==> config.mk <==
export PLATFORM = asap7
export DESIGN_NAME = vga_rx_monitor
export DESIGN_NICKNAME = d
export VERILOG_FILES = /design/src/rtl/vga_timing_pkg.sv /design/src/rtl/sync_fall_detect.sv /design/src/rtl/vga_rx_monitor.sv
export SDC_FILE = /design/constraint.sdc
export NUM_CORES = 1
export LEC_CHECK = 0
export BUFFER_PORTS_ARGS = -buffer_cell BUFx2_ASAP7_75t_R
export CORE_MARGIN = 1.5
export CORE_UTILIZATION = 42
export CORNER = BC
export CTS_CLUSTER_SIZE = 12
export DETAILED_ROUTE_END_ITERATION = 6
export GPL_TIMING_DRIVEN = 0
export SYNTH_ARGS = -nofsm -noshare
export SYNTH_HDL_FRONTEND = slang
export SYNTH_SLANG_ARGS = --single-unit
export TNS_END_PERCENT = 1
==> constraint.sdc <==
# times in ps, capacitances in fF
create_clock -name clk -period 540 [get_ports clk]
set_input_delay 108 -clock clk [delete_from_list [all_inputs] [get_ports clk]]
set_output_delay 108 -clock clk [all_outputs]
set_load 3 [all_outputs]
==> src/rtl/vga_timing_pkg.sv <==
// Default VGA timing shared by the display transmitter and the receive monitor,
// plus the monitor's lock-state encoding.
package vga_timing_pkg;

  localparam int unsigned CLKS_PER_PIXEL = 4;
  localparam int unsigned H_TOTAL        = 800;
  localparam int unsigned V_TOTAL        = 525;
  localparam int unsigned H_VISIBLE      = 640;
  localparam int unsigned V_VISIBLE      = 480;
  localparam int unsigned H_OFFSET       = 144;
  localparam int unsigned V_OFFSET       = 35;

  typedef enum logic [1:0] {
    IDLE    = 2'd0,
    ACQUIRE = 2'd1,
    LOCKED  = 2'd2
  } rx_state_t;

endpackage

==> src/rtl/sync_fall_detect.sv <==
// Two-flop synchronizer with a falling-edge pulse derived from the synchronized level.
module sync_fall_detect (
  input  logic i_clk,
  input  logic i_rst_n,
  input  logic i_async,
  output logic o_fall
);

  logic r_meta;
  logic r_sync;
  logic r_sync_d;

  always_ff @(posedge i_clk or negedge i_rst_n) begin
    if (!i_rst_n) begin
      r_meta   <= 1'b0;
      r_sync   <= 1'b0;
      r_sync_d <= 1'b0;
    end else begin
      r_meta   <= i_async;
      r_sync   <= r_meta;
      r_sync_d <= r_sync;
    end
  end

  assign o_fall = r_sync_d & ~r_sync;

endmodule

==> src/rtl/vga_rx_monitor.sv <==
// VGA receive monitor: locks to HS/VS timing, recovers pixel coordinates and colour,
// flags line/frame length errors and produces a per-frame 16-bit colour checksum.
module vga_rx_monitor
  import vga_timing_pkg::*;
#(
  parameter int unsigned CLKS_PER_PIXEL = vga_timing_pkg::CLKS_PER_PIXEL,
  parameter int unsigned H_TOTAL        = vga_timing_pkg::H_TOTAL,
  parameter int unsigned V_TOTAL        = vga_timing_pkg::V_TOTAL,
  parameter int unsigned H_VISIBLE      = vga_timing_pkg::H_VISIBLE,
  parameter int unsigned V_VISIBLE      = vga_timing_pkg::V_VISIBLE,
  parameter int unsigned H_OFFSET       = vga_timing_pkg::H_OFFSET,
  parameter int unsigned V_OFFSET       = vga_timing_pkg::V_OFFSET
) (
  input  logic        clk,
  input  logic        rst,
  input  logic        HS,
  input  logic        VS,
  input  logic [2:0]  R,
  input  logic [2:0]  G,
  input  logic [1:0]  B,
  output logic        pix_valid,
  output logic [9:0]  pix_x,
  output logic [9:0]  pix_y,
  output logic [7:0]  pix_rgb,
  output logic        locked,
  output logic        err_line,
  output logic        err_frame,
  output logic        frame_done,
  output logic [15:0] frame_sum
);

  localparam int unsigned PIX_SHIFT   = $clog2(CLKS_PER_PIXEL);
  localparam logic [13:0] CNT_MAX     = '1;
  localparam logic [13:0] LINE_LEN_M1 = 14'(H_TOTAL * CLKS_PER_PIXEL - 1);
  localparam logic [13:0] PHASE_MASK  = 14'(CLKS_PER_PIXEL - 1);
  localparam logic [13:0] TICK_PHASE  = 14'(CLKS_PER_PIXEL / 2);
  localparam logic [13:0] HX_LO       = 14'(H_OFFSET);
  localparam logic [13:0] HX_HI       = 14'(H_OFFSET + H_VISIBLE);
  localparam logic [10:0] VY_LO       = 11'(V_OFFSET);
  localparam logic [10:0] VY_HI       = 11'(V_OFFSET + V_VISIBLE);
  localparam logic [11:0] V_TOT       = 12'(V_TOTAL);

  rx_state_t   r_state, w_state_next;
  logic        w_hs_fall, w_vs_fall;
  logic [7:0]  r_rgb_meta, r_rgb_s;
  logic [13:0] r_clk_cnt, w_clk_cnt, w_pix_idx, w_phase;
  logic [10:0] r_line_cnt, w_line_cnt;
  logic        r_skip, r_acq_bad;
  logic        w_active, w_line_bad, w_frame_ok;
  logic        w_lock_enter, w_frame_commit, w_err_line_set, w_err_frame_set, w_sample;
  logic [15:0] r_acc, w_acc_next;

  sync_fall_detect u_hs_sync (.i_clk(clk), .i_rst_n(rst), .i_async(HS), .o_fall(w_hs_fall));
  sync_fall_detect u_vs_sync (.i_clk(clk), .i_rst_n(rst), .i_async(VS), .o_fall(w_vs_fall));

  // Counters are defined for the current cycle; the registers hold the previous
  // cycle's value, which is the pre-reset value the line check needs.
  assign w_clk_cnt  = w_hs_fall ? '0 :
                      (r_clk_cnt == CNT_MAX) ? r_clk_cnt : r_clk_cnt + 14'd1;
  assign w_line_cnt = w_vs_fall ? '0 :
                      (w_hs_fall && (r_line_cnt != '1)) ? r_line_cnt + 11'd1 : r_line_cnt;
  assign w_pix_idx  = w_clk_cnt >> PIX_SHIFT;
  assign w_phase    = w_clk_cnt & PHASE_MASK;
  assign w_active   = (w_phase == TICK_PHASE) &&
                      (w_pix_idx >= HX_LO) && (w_pix_idx < HX_HI) &&
                      (w_line_cnt >= VY_LO) && (w_line_cnt < VY_HI);
  assign w_line_bad = w_hs_fall && !r_skip && (r_clk_cnt != LINE_LEN_M1);
  assign w_frame_ok = (({1'b0, r_line_cnt} + {11'd0, w_hs_fall}) == V_TOT);
  assign w_acc_next = r_acc + (pix_valid ? {8'd0, pix_rgb} : 16'd0);

  always_ff @(posedge clk or negedge rst) begin
    if (!rst) r_state <= IDLE;
    else      r_state <= w_state_next;
  end

  always_comb begin
    w_state_next = r_state;
    unique case (r_state)
      IDLE:    if (w_vs_fall) w_state_next = ACQUIRE;
      ACQUIRE: if (w_vs_fall && !r_acq_bad && !w_line_bad && w_frame_ok) w_state_next = LOCKED;
      LOCKED:  if (w_line_bad || (w_vs_fall && !w_frame_ok)) w_state_next = IDLE;
      default: w_state_next = IDLE;
    endcase
  end

  always_comb begin
    locked          = (r_state == LOCKED);
    w_lock_enter    = (r_state == ACQUIRE) && (w_state_next == LOCKED);
    w_err_line_set  = (r_state == LOCKED) && w_line_bad;
    w_err_frame_set = (r_state == LOCKED) && w_vs_fall && !w_frame_ok;
    w_frame_commit  = (r_state == LOCKED) && w_vs_fall && w_frame_ok && !w_line_bad;
    w_sample        = (r_state == LOCKED) && w_active;
  end

  always_ff @(posedge clk or negedge rst) begin
    if (!rst) begin
      r_rgb_meta <= '0;
      r_rgb_s    <= '0;
      r_clk_cnt  <= '0;
      r_line_cnt <= '0;
      r_skip     <= 1'b1;
      r_acq_bad  <= 1'b0;
      r_acc      <= '0;
      pix_valid  <= 1'b0;
      pix_x      <= '0;
      pix_y      <= '0;
      pix_rgb    <= '0;
      err_line   <= 1'b0;
      err_frame  <= 1'b0;
      frame_done <= 1'b0;
      frame_sum  <= '0;
    end else begin
      r_rgb_meta <= {R, G, B};
      r_rgb_s    <= r_rgb_meta;
      r_clk_cnt  <= w_clk_cnt;
      r_line_cnt <= w_line_cnt;
      if (r_state == IDLE) r_skip <= 1'b1;
      else if (w_hs_fall)  r_skip <= 1'b0;
      if ((r_state != ACQUIRE) || w_vs_fall) r_acq_bad <= 1'b0;
      else if (w_line_bad)                   r_acq_bad <= 1'b1;
      pix_valid <= w_sample;
      if (w_sample) begin
        pix_x   <= 10'(w_pix_idx - HX_LO);
        pix_y   <= 10'(w_line_cnt - VY_LO);
        pix_rgb <= r_rgb_s;
      end
      err_line   <= w_err_line_set;
      err_frame  <= w_err_frame_set;
      frame_done <= w_frame_commit;
      if (w_frame_commit) frame_sum <= w_acc_next;
      r_acc <= (w_lock_enter || w_frame_commit) ? '0 : w_acc_next;
    end
  end

endmodule

==> metrics, run 1 <==
post-CTS setup repair buffer count=0; crit path launch=pix_valid; Hold Path End=u_hs_sync.r_sync; clock slew at reported path FFs=11 ps; CP top delay family=buffers and inverters; DRC viols=0; Nets=810; Worst Path Max Fanout=10; multi-input logic area=39.8 sq um; Antenna Cells=0; Req. time, crit path=585 ps; top cell type by total area after synthesis=DFFASRHQNx1; Die Height=17.7 um; Setup crit end kind=flop; Max Slew Vio Count=0; width of the die=17.7 um; die area=313 sq um; synth unique cells=41; TNS Setup=0 ps; First-pass DRT Iterations=4; synth warn=1; H-tree depth=4; Clk Latency, worst-skew pair=62 ps; most frequent CP cell=BUFx2; status=finished, final reports clean; Clock Skews=4.03 ps; core area=209 sq um; final hold viol count=0; PwrDens=5760 mW/mm^2; I/O Buffers=60; CTS root buf=BUFx4; initial cell density of the core=0.433; sequential area share after synthesis=0.481; hold_sp=u_hs_sync.r_meta; depth of the most critical reg-to-reg path=13; Final GP Congestion=0.576; GRT Total Usage=0.0676; slowest stage delay, CP=46 ps; relative slew slack=0.610; share of the synthesized area in the top cell type=0.481; final setup fails=0; WHS Path Cells=1; I/O pin cnt=61; Reg2Reg Launch Point=pix_valid; CTS tree=done; Avg WL per Cell=1.87 um; Clock Sinks=115; Longest Clk Path Bufs=2; slew of the pin with the lowest slew margin=125 ps; R2R Setup Slk=144 ps; largest net degree at the start of global routing=59; Yosys reg bits=115; Reg area=43.6 sq um; worst path arrival time=441 ps; Worst setup SP type=flop; Iter 0 DRT Violations=198; critical path class=flop to flop; Cells after Synth=602; most frequent cells in the layout=DFFASRHQNx1, TIEHIx1, INVx1; vias in the first global route=5543; unrepaired setup endpoints after global routing=no; Mean Syn Cell Area=0.151 sq um; worst vdd ir=2.51 mV; final period utilization=0.733; minimum clock period=396 ps; Crit-path slowest cell=DFFASRHQNx1; CP cell instances=BUFx2 -> BUFx2 -> BUFx2 -> OR2x2 -> FAx1 -> INVx1 -> OR3x1 -> AO31x2 -> OA211x2 -> OA211x2 -> AND2x2 -> XOR2x2 -> AND2x2; ANT nets after route=0; fraction of registers with async set/reset=1.00; final wirelength=1710 um; synth top area cells=DFFASRHQNx1, INVx1, OA21x2; Fill cells=1089; R2R Path End=r_acc[8]; Min-Delay Path Class=flop to flop; Power Total=627 uW; Mapped Area=90.6 sq um; Post-synth top flop=DFFASRHQNx1; hold_buf cts=0; max-cap violations=0; vias per cell=6.64; GR Overflow Total=0; fmax=2530 MHz; Final HPWL DP=1260 um; buffers and inverters on the worst path=4; PostCTS Resize Cnt=0; P_leak=57.8 nW; synth-to-layout area growth=20.2%; share of layout cells above drive strength 1=0.356; row count=53; global-route wire length before repair=2820 um; Vias=6085; CTS buffer count=17
## cell families (layout without fill, tap and decap cells)
| group | count (synthesis) | after routing | share of synthesized area |
|---|---|---|---|
| AO/OA/AOI/OAI | 129 | 129 | 0.175 |
| flip-flops | 115 | 115 | 0.481 |
| AND/OR/NAND/NOR | 202 | 202 | 0.214 |
| other | 1 | 115 | 0.000483 |
| XOR/XNOR | 27 | 27 | 0.0478 |
| adder cells (fa/ha/maj) | 1 | 1 | 0.00225 |
| buffers and inverters | 127 | 221 | 0.0796 |
## state kept, by name, summed over array words and instances (netlist names), 2 cells and up
| signal | flops |
|---|---|
| pix_rgb | 8 |
| frame_sum | 16 |
| r_state | 2 |
| r_clk_cnt | 14 |
| r_line_cnt | 11 |
| r_rgb_s | 8 |
| pix_y | 10 |
| r_acc | 16 |
| r_rgb_meta | 8 |
| pix_x | 10 |
## cells in the mapped netlist, drive strengths merged (5+ instances only)
library cell	number
AOI21	9
NOR2	15
XNOR2	17
INV	96
OR3	29
AND4	9
NAND2	14
AO21	24
BUF	31
AO31	6
OA21	37
OR4	36
OAI21	17
NOR3	5
OR5	12
OA31	6
DFFASRHQN	115
OR2	23
XOR2	10
AND3	14
OA211	14
AND2	41
## worst register-to-register path: stages, from the launching register on
cell and delay (ps):
DFFASRHQNx1 46, BUFx2 27, BUFx2 27, BUFx2 30, OR2x2 24, FAx1 21, INVx1 25, OR3x1 30
AO31x2 16, OA211x2 30, OA211x2 29, AND2x2 28, XOR2x2 31, AND2x2 15
## power breakdown
part | internal (mW) | switching [mW] | total (mW)
combinational | 0.0197 | 0.0311 | 0.0508
sequential | 0.203 | 0.00596 | 0.209
clock | 0.211 | 0.156 | 0.367
## layout make-up
| class | count | area share |
|---|---|---|
| plain buffers | 31 | 0.0276 |
| clock buffers | 19 | 0.0347 |
| clock inverters | 13 | 0.0130 |
| inverters | 96 | 0.0387 |
| multi-input cells | 359 | 0.365 |
| flip-flops and latches | 115 | 0.400 |
| well taps | 106 | 0.0284 |
| tie cells | 115 | 0.0462 |
| repair buffers | 62 | 0.0462 |
## per-stage QoR
step                      instance area, sq um  std cells  hold WS (ps)   util  worst slack, ps
after detailed placement                   104        884          31.3  0.495              150
final                                      109        916          29.0  0.520              144
after CTS                                  109        916          29.5  0.520              146
after floorplan                           95.6        716          30.8      -              174
after global placement                     103        882          30.9  0.492              153
after global routing                       109        916          30.9  0.520              133
## worst max-delay path by stage
stage,to,slack [ps],cells past startpoint
5_1_grt,frame_sum[8],133,13
6_report,r_acc[8],144,13
3_5_place_dp,frame_sum[8],150,13
3_3_place_gp,frame_sum[8],153,13
4_1_cts,r_acc[8],146,13
2_1_floorplan,frame_sum[8],174,13
## layer usage
| layer | wire [um] | up-vias | track usage |
|---|---|---|---|
| M6 | 0 | 0 | 0 |
| M4 | 147 | 42 | 0.0231 |
| M2 | 715 | 3403 | 0.165 |
| M1 | - | 2318 | - |
| M5 | 33 | 0 | 0.0174 |
| M7 | 0 | - | 0 |
| M3 | 813 | 322 | 0.127 |
No activity file was read; power rests on OpenSTA's default activity.
==> run 2: changes to the inputs <==
- ABC_AREA: unset -> 1
- clock period: 540 -> 370 ps (I/O delays scaled with it)
==> run 2 against run 1 <==
Net effect:
- sequential share of layout area is 1.9 points lower
- wire length grew 1.2%
- via count decreased by 0.15%
- clock skew up 0.30 ps
- global-route usage hardly changed
- cell count is 7.8% higher
- clock power rose by 50%
- critical path type unchanged
- critical endpoint is now pix_y[3]
==> metrics, run 2 <==
status=finished, final reports clean; buffers and inverters on the worst path=1 (-3); max-cap violations=0 (unchanged); CP top delay family=simple AND/OR/NAND/NOR gates; Clock Sinks=115 (unchanged); worst path arrival time=391 ps (-50 ps); fmax=2890 MHz (+15%); R2R Setup Slk=24 ps (-120 ps); width of the die=18.1 um (+2.3%); depth of the most critical reg-to-reg path=13 (unchanged); synth top area cells=DFFASRHQNx1, OAI21x1, NOR2x1; clock slew at reported path FFs=12 ps (about the same); initial cell density of the core=0.428 (-0.00502); hold_sp=HS; Crit-path slowest cell=DFFASRHQNx1; fin cells=987 (+7.8%); Setup crit end kind=flop; Clock Skews=4.33 ps (+0.302 ps); die area=327 sq um (+4.6%); Mean Syn Cell Area=0.143 sq um (-5.0%); critical path class=flop to flop; most common cell after layout, fill and taps aside=INVx1; synth warn=1 (unchanged); Req. time, crit path=415 ps (-170 ps); Top Registers=frame_sum (16), r_acc (16), r_clk_cnt (14); final setup fails=0 (unchanged); P_leak=57.5 nW (-0.43%); M3 wire length=911 um (+12%); slowest stage delay, CP=60 ps (+14 ps); TNS Setup=0 ps (unchanged); GR Overflow Total=0 (unchanged); Final Util=0.512 (-0.00859); CP cell instances=NOR2x2 -> NAND2x2 -> NOR2x2 -> AOI21x1 -> NOR3x2 -> NOR2x2 -> NAND2x2 -> OAI21x1 -> NOR2x2 -> OAI21x1 -> BUFx6f -> OAI21x1 -> OAI21x1; top post-synthesis cells by count=INVx1, DFFASRHQNx1, OAI21x1; R2R Path End=pix_y[3]; largest net degree at the start of global routing=60 (+1.7%); Min-Delay Path Class=primary input to flop; Iter 0 DRT Violations=113 (-43%); Max Slew Vio Count=0 (unchanged); final hold viol count=0 (unchanged); GRT Total Usage=0.0680 (+0.000363); I/O Buffers=60 (unchanged); Clk Latency, worst-skew pair=62 ps (about the same); Longest Clk Path Bufs=2 (unchanged); global-route wire length before repair=2880 um (+2.1%); core area=224 sq um (+6.8%); Avg WL per Cell=1.75 um (-6.1%); DRC viols=0 (unchanged); fraction of registers with async set/reset=1.00 (unchanged); slew of the pin with the lowest slew margin=99.1 ps (-25.6 ps); hold_buf cts=0 (unchanged); relative slew slack=0.690 (+0.0800); share of the synthesized area in the top cell type=0.456 (-0.0255); top cell type by total area after synthesis=DFFASRHQNx1; CTS buffer count=17 (unchanged); Worst Path Max Fanout=10 (unchanged); Final HPWL DP=1370 um (+8.5%); Yosys reg bits=115 (unchanged); I/O pin cnt=61 (unchanged); final period utilization=0.934 (+0.201); routed length on M2=672 um (-6.0%); Final GP Congestion=0.555 (-3.6%); minimum clock period=346 ps (-50.3 ps); Die Height=18.1 um (+2.3%); Inst Count DP=955 (+8.0%); Antenna Cells=0 (unchanged); CTS root buf=BUFx4; sequential area share after synthesis=0.456 (-0.0255); share of layout cells above drive strength 1=0.216 (-0.140); H-tree depth=4 (unchanged); unrepaired setup endpoints after global routing=no; Hold Path End=u_hs_sync.r_meta; Mapped Area=95.7 sq um (+5.6%); WHS Path Cells=1 (unchanged); Power Total=935 uW (+49%); First-pass DRT Iterations=3 (-1); Reg2Reg Launch Point=r_line_cnt[2]; ANT nets after route=0 (unchanged); M4 routed WL=93 um (-37%); multi-input logic area=44.5 sq um (+12%); synth-to-layout area growth=19.6%; post-CTS setup repair buffer count=0 (unchanged); vias per cell=6.16 (-7.3%); vias in the first global route=5854 (+5.6%); Worst setup SP type=flop; worst vdd ir=3.35 mV (+34%); Vias=6076 (-0.15%); final wirelength=1730 um (+1.2%); top-count cell post-synth=INVx1; Fill cells=1181 (+8.4%); most frequent cells in the layout=INVx1, DFFASRHQNx1, TIEHIx1; row count=55 (+3.8%); Cells after Synth=669 (+11%); CTS tree=done; Nets=877 (+8.3%); PostCTS Resize Cnt=0 (unchanged); synth unique cells=36 (-12%); Reg area=43.6 sq um (unchanged); Post-synth top flop=DFFASRHQNx1; PwrDens=8170 mW/mm^2 (+42%)
==> run 2: per-stage QoR <==
stage / hold slack (ps) / area (sq um) / worst slack, ps
floorplan: 30.8 / 101 / 58.2
global placement: 30.9 / 108 / 30.4
detailed placement: 31.1 / 109 / 28.0
CTS: 8.95 / 114 / 23.8
global route: 6.09 / 114 / 11.1
finish: 10.7 / 114 / 24.5
==> run 2: per-layer routing <==
layer  track usage  vias to the layer above  share of wire
M2           0.148                     3445           0.39
M1               -                     2356              -
M6               0                        0              0
M3           0.145                      219           0.53
M4          0.0196                       56          0.054
M5          0.0174                        0          0.030
M7               0                        -              0
==> run 2: where the power goes <==
| part | internal [mW] | switching, mW | leakage (nW) |
|---|---|---|---|
| combinational | 0.0251 | 0.0523 | 40.9 |
| sequential | 0.296 | 0.0111 | 12.0 |
| clock | 0.324 | 0.226 | 4.66 |
| total | 0.646 | 0.290 | 57.5 |
==> run 2: kinds of logic (layout without fill, tap and decap cells) <==
kind of cell,Yosys count,count (layout),synth area share
compound gates,149,149,0.175
xor+xnor,25,25,0.0419
fa+ha+maj,1,1,0.00213
buf+inv,151,245,0.0794
flops,115,115,0.456
other cells,1,115,0.000457
simple gates,227,227,0.245
==> run 2: worst max-delay path by stage <==
stage | end | slack [ps] | startpoint | cells after the start
2_1_floorplan | pix_rgb[3] | 58 | r_line_cnt[2] | 13
3_3_place_gp | pix_y[3] | 30 | r_line_cnt[2] | 13
3_5_place_dp | pix_y[3] | 28 | r_line_cnt[2] | 13
4_1_cts | pix_y[3] | 24 | r_line_cnt[2] | 13
5_1_grt | pix_y[3] | 11 | r_line_cnt[2] | 13
6_report | pix_y[3] | 24 | r_line_cnt[2] | 13
==> run 2: worst register-to-register path: stages, from the launching register on <==
cell and delay [ps]:
DFFASRHQNx1 60, NOR2x2 29, NAND2x2 22, NOR2x2 16
AOI21x1 26, NOR3x2 23, NOR2x2 17, NAND2x2 10
OAI21x1 22, NOR2x2 15, OAI21x1 39, BUFx6f 28
OAI21x1 16, OAI21x1 7
==> run 2: area by class of cell <==
cell class                      count  area share
Multi-Input combinational cell    402       0.389
Sequential cell                   115       0.381
Inverter                          133      0.0522
Timing Repair Buffer               62      0.0439
Tie cell                          115      0.0439
Clock buffer                       20      0.0350
Tap cell                          110      0.0280
Buffer                             18      0.0141
Clock inverter                     12      0.0132
==> run 3: changes to the inputs <==
- SYNTH_HIERARCHICAL: unset -> 1
- SYNTH_MINIMUM_KEEP_SIZE: unset -> 0
==> run 3 against run 2 <==
Net effect:
- flip-flop and latch count unchanged
- non-clock buffer count stayed put
- setup slack worse by 7.2 ps
- synthesized area grew 1.2%
- clock-buffer cell count shrank 3
- cell area grew 0.64%
- die area up 0.96%
- critical path type unchanged
- sequential share of layout area down 0.24 points
- critical endpoint is now pix_rgb[6]
- highest routed layer unchanged
- synthesized cell count grew 3.0%
==> metrics, run 3 <==
status=finished, final reports clean; final period utilization=0.953 (+0.0194); max-cap violations=0 (unchanged); hold_buf cts=0 (unchanged); max layer used=M5; CTS root buf=BUFx4; vias in the first global route=5787 (-1.1%); Longest Clk Path Bufs=2 (unchanged); Req. time, crit path=416 ps (about the same); top-count cell post-synth=INVx1; Nets=895 (+2.1%); worst vdd ir=2.61 mV (-22%); core area=225 sq um (+0.36%); I/O Buffers=60 (unchanged); share of the synthesized area in the top cell type=0.450 (-0.00521); Power Total=906 uW (-3.2%); unrepaired setup endpoints after global routing=no; PostCTS Resize Cnt=0 (unchanged); synth warn=34 (+33); Inst Count DP=973 (+1.9%); Top Registers=frame_sum (16), r_acc (16), r_clk_cnt (14); P_leak=59.0 nW (+2.6%); critical path class=flop to flop; I/O pin cnt=61 (unchanged); top post-synthesis cells by count=INVx1, DFFASRHQNx1, NAND2x1; CTS tree=done; Worst setup SP type=flop; Min-Delay Path Class=primary input to flop; Setup crit end kind=flop; Worst Path Max Fanout=10 (unchanged); final std cell area, no fill=115 sq um (+0.64%); Flop pwr share=0.337 (+0.009); Cells after Synth=689 (+3.0%); Antenna Cells=0 (unchanged); Mean Syn Cell Area=0.141 sq um (-1.8%); M3 wire length=866 um (-4.9%); width of the die=18.2 um (+0.48%); global-route wire length before repair=2860 um (-0.59%); Post-synth top flop=DFFASRHQNx1; fraction of registers with async set/reset=1.00 (unchanged); Fill cells=1179 (-0.17%); Final HPWL DP=1370 um (+0.21%); fin cells=1005 (+1.8%); Avg WL per Cell=1.73 um (-1.0%); ANT nets after route=0 (unchanged); share of layout cells above drive strength 1=0.238 (+0.0225); die area=331 sq um (+0.96%); combinational power share=0.084 (about the same); vias per cell=6.02 (-2.1%); net switching power=302 uW (+4.2%); final setup fails=0 (unchanged); CTS buffer count=17 (unchanged); PwrDens=7860 mW/mm^2 (-3.8%); slew of the pin with the lowest slew margin=116 ps (+16.5 ps); Pint=604 uW (-6.5%); row count=55 (unchanged); minimum clock period=353 ps (+7.17 ps); initial cell density of the core=0.431 (+0.00341); top cell type by total area after synthesis=DFFASRHQNx1; largest net degree at the start of global routing=54 (-10%); most common cell after layout, fill and taps aside=INVx1; Final Util=0.513 (+0.00142); TNS Setup=0 ps (unchanged); worst path arrival time=398 ps (+7 ps); cell area after placement=110 sq um (+0.94%); final wirelength=1740 um (+0.81%); fmax=2840 MHz (-2.0%); most frequent cells in the layout=INVx1, DFFASRHQNx1, TIEHIx1; M4 routed WL=98 um (+5.4%); synth top area cells=DFFASRHQNx1, NAND2x1, NAND3x1; routed length on M2=738 um (+9.8%); switching part of the total=0.333 (+0.0237); Clk Latency, worst-skew pair=62 ps (about the same); Clock Skews=4.41 ps (+0.0778 ps); GR Overflow Total=0 (unchanged); R2R Setup Slk=17 ps (-7 ps); Mapped Area=96.8 sq um (+1.2%); Vias=6055 (-0.35%); post-CTS setup repair buffer count=0 (unchanged); First-pass DRT Iterations=3 (unchanged); clock power share=0.579 (-0.010); DRC viols=0 (unchanged); Max Slew Vio Count=0 (unchanged); H-tree depth=4 (unchanged); Final GP Congestion=0.529 (-4.6%); Yosys reg bits=115 (unchanged); sequential area share after synthesis=0.450 (-0.00521); GRT Total Usage=0.0675 (-0.000432); final hold viol count=0 (unchanged); clock slew at reported path FFs=13 ps (about the same); synth unique cells=35 (-2.8%); Clock Sinks=115 (unchanged); Iter 0 DRT Violations=102 (-9.7%); Die Height=18.2 um (+0.48%); relative slew slack=0.639 (-0.0517); synth-to-layout area growth=19.0%
## run 3: cell types whose count changed in the layout (fill, tap and decap cells not counted), sizes merged, moves of 4 or more
cell / delta
OAI21: -33
NAND2: +17
AND3: -7
OR3: -4
NAND3: +26
OA21: +7
INV: +6
NOR3: -11
NOR2: -4
AND2: +22
## run 3: through the flow
stage / setup slack [ps] / hold WS, ps
floorplan: 53.3 / 30.8
global placement: 25.0 / 31.0
detailed placement: 22.5 / 31.3
CTS: 17.8 / 8.43
global route: 0.853 / 5.91
finish: 17.3 / 9.98
## run 3: final timing paths
path	from	endpoint	cells past startpoint
hold / removal	B[1]	r_rgb_meta[1]	1
setup / recovery	u_hs_sync/r_sync	pix_rgb[6]	16
min in group asynchronous	rst	r_rgb_meta[5]	1
max in group asynchronous	rst	r_skip	3
setup reg to reg	u_hs_sync/r_sync	pix_rgb[6]	16
hold reg to reg	r_rgb_meta[4]	r_rgb_s[4]	1
## run 3: cells by family after synthesis
group / synth area share
xor gates and xnor gates: 0.0447
and+or+nand+nor: 0.282
adders and majority gates: 0.00211
DFF: 0.450
AOI/OAI and AO/OA: 0.138
other: 0.00136
buffers and inverters: 0.0810
## run 3: cell type report
cell class | count | area (sq um) | area share
Tie cell | 115 | 5.03 | 0.0437
Clock buffer | 17 | 3.37 | 0.0292
Sequential cell | 115 | 43.6 | 0.378
Inverter | 136 | 6.20 | 0.0538
Tap cell | 110 | 3.21 | 0.0278
Timing Repair Buffer | 62 | 5.03 | 0.0437
Buffer | 18 | 1.65 | 0.0143
Multi-Input combinational cell | 417 | 45.2 | 0.393
Clock inverter | 15 | 1.87 | 0.0162
## run 3: power by group through the flow
stage	sequential, mW	clock [mW]	combinational, mW
3_5_place_dp	0.312	0	0.0761
3_3_place_gp	0.312	0	0.0725
4_1_cts	0.306	0.531	0.0763
6_report	0.305	0.524	0.0762
2_1_floorplan	0.311	0	0.0566
5_1_grt	0.306	0.549	0.0807
## run 3: per-layer routing
layer  GRT usage  up-vias
M7             0        -
M6             0        0
M5        0.0144        0
M4        0.0199       42
M3         0.136      203
M2         0.159     3418
M1             -     2392
## run 3: worst max-delay path: stages, from the launching register on
cell and delay, ps:
DFFASRHQNx1 48, INVx4 9, NOR2x2 11, INVx3 18, NOR2x2 17, NAND2x1 21
NAND2x1 12, AND2x2 18, NAND2x1 16, INVx1 18, NOR2x2 14, AOI21x1 20
OR3x2 35, INVx3 20, BUFx3 30, OAI21x1 11, NAND2x1 11
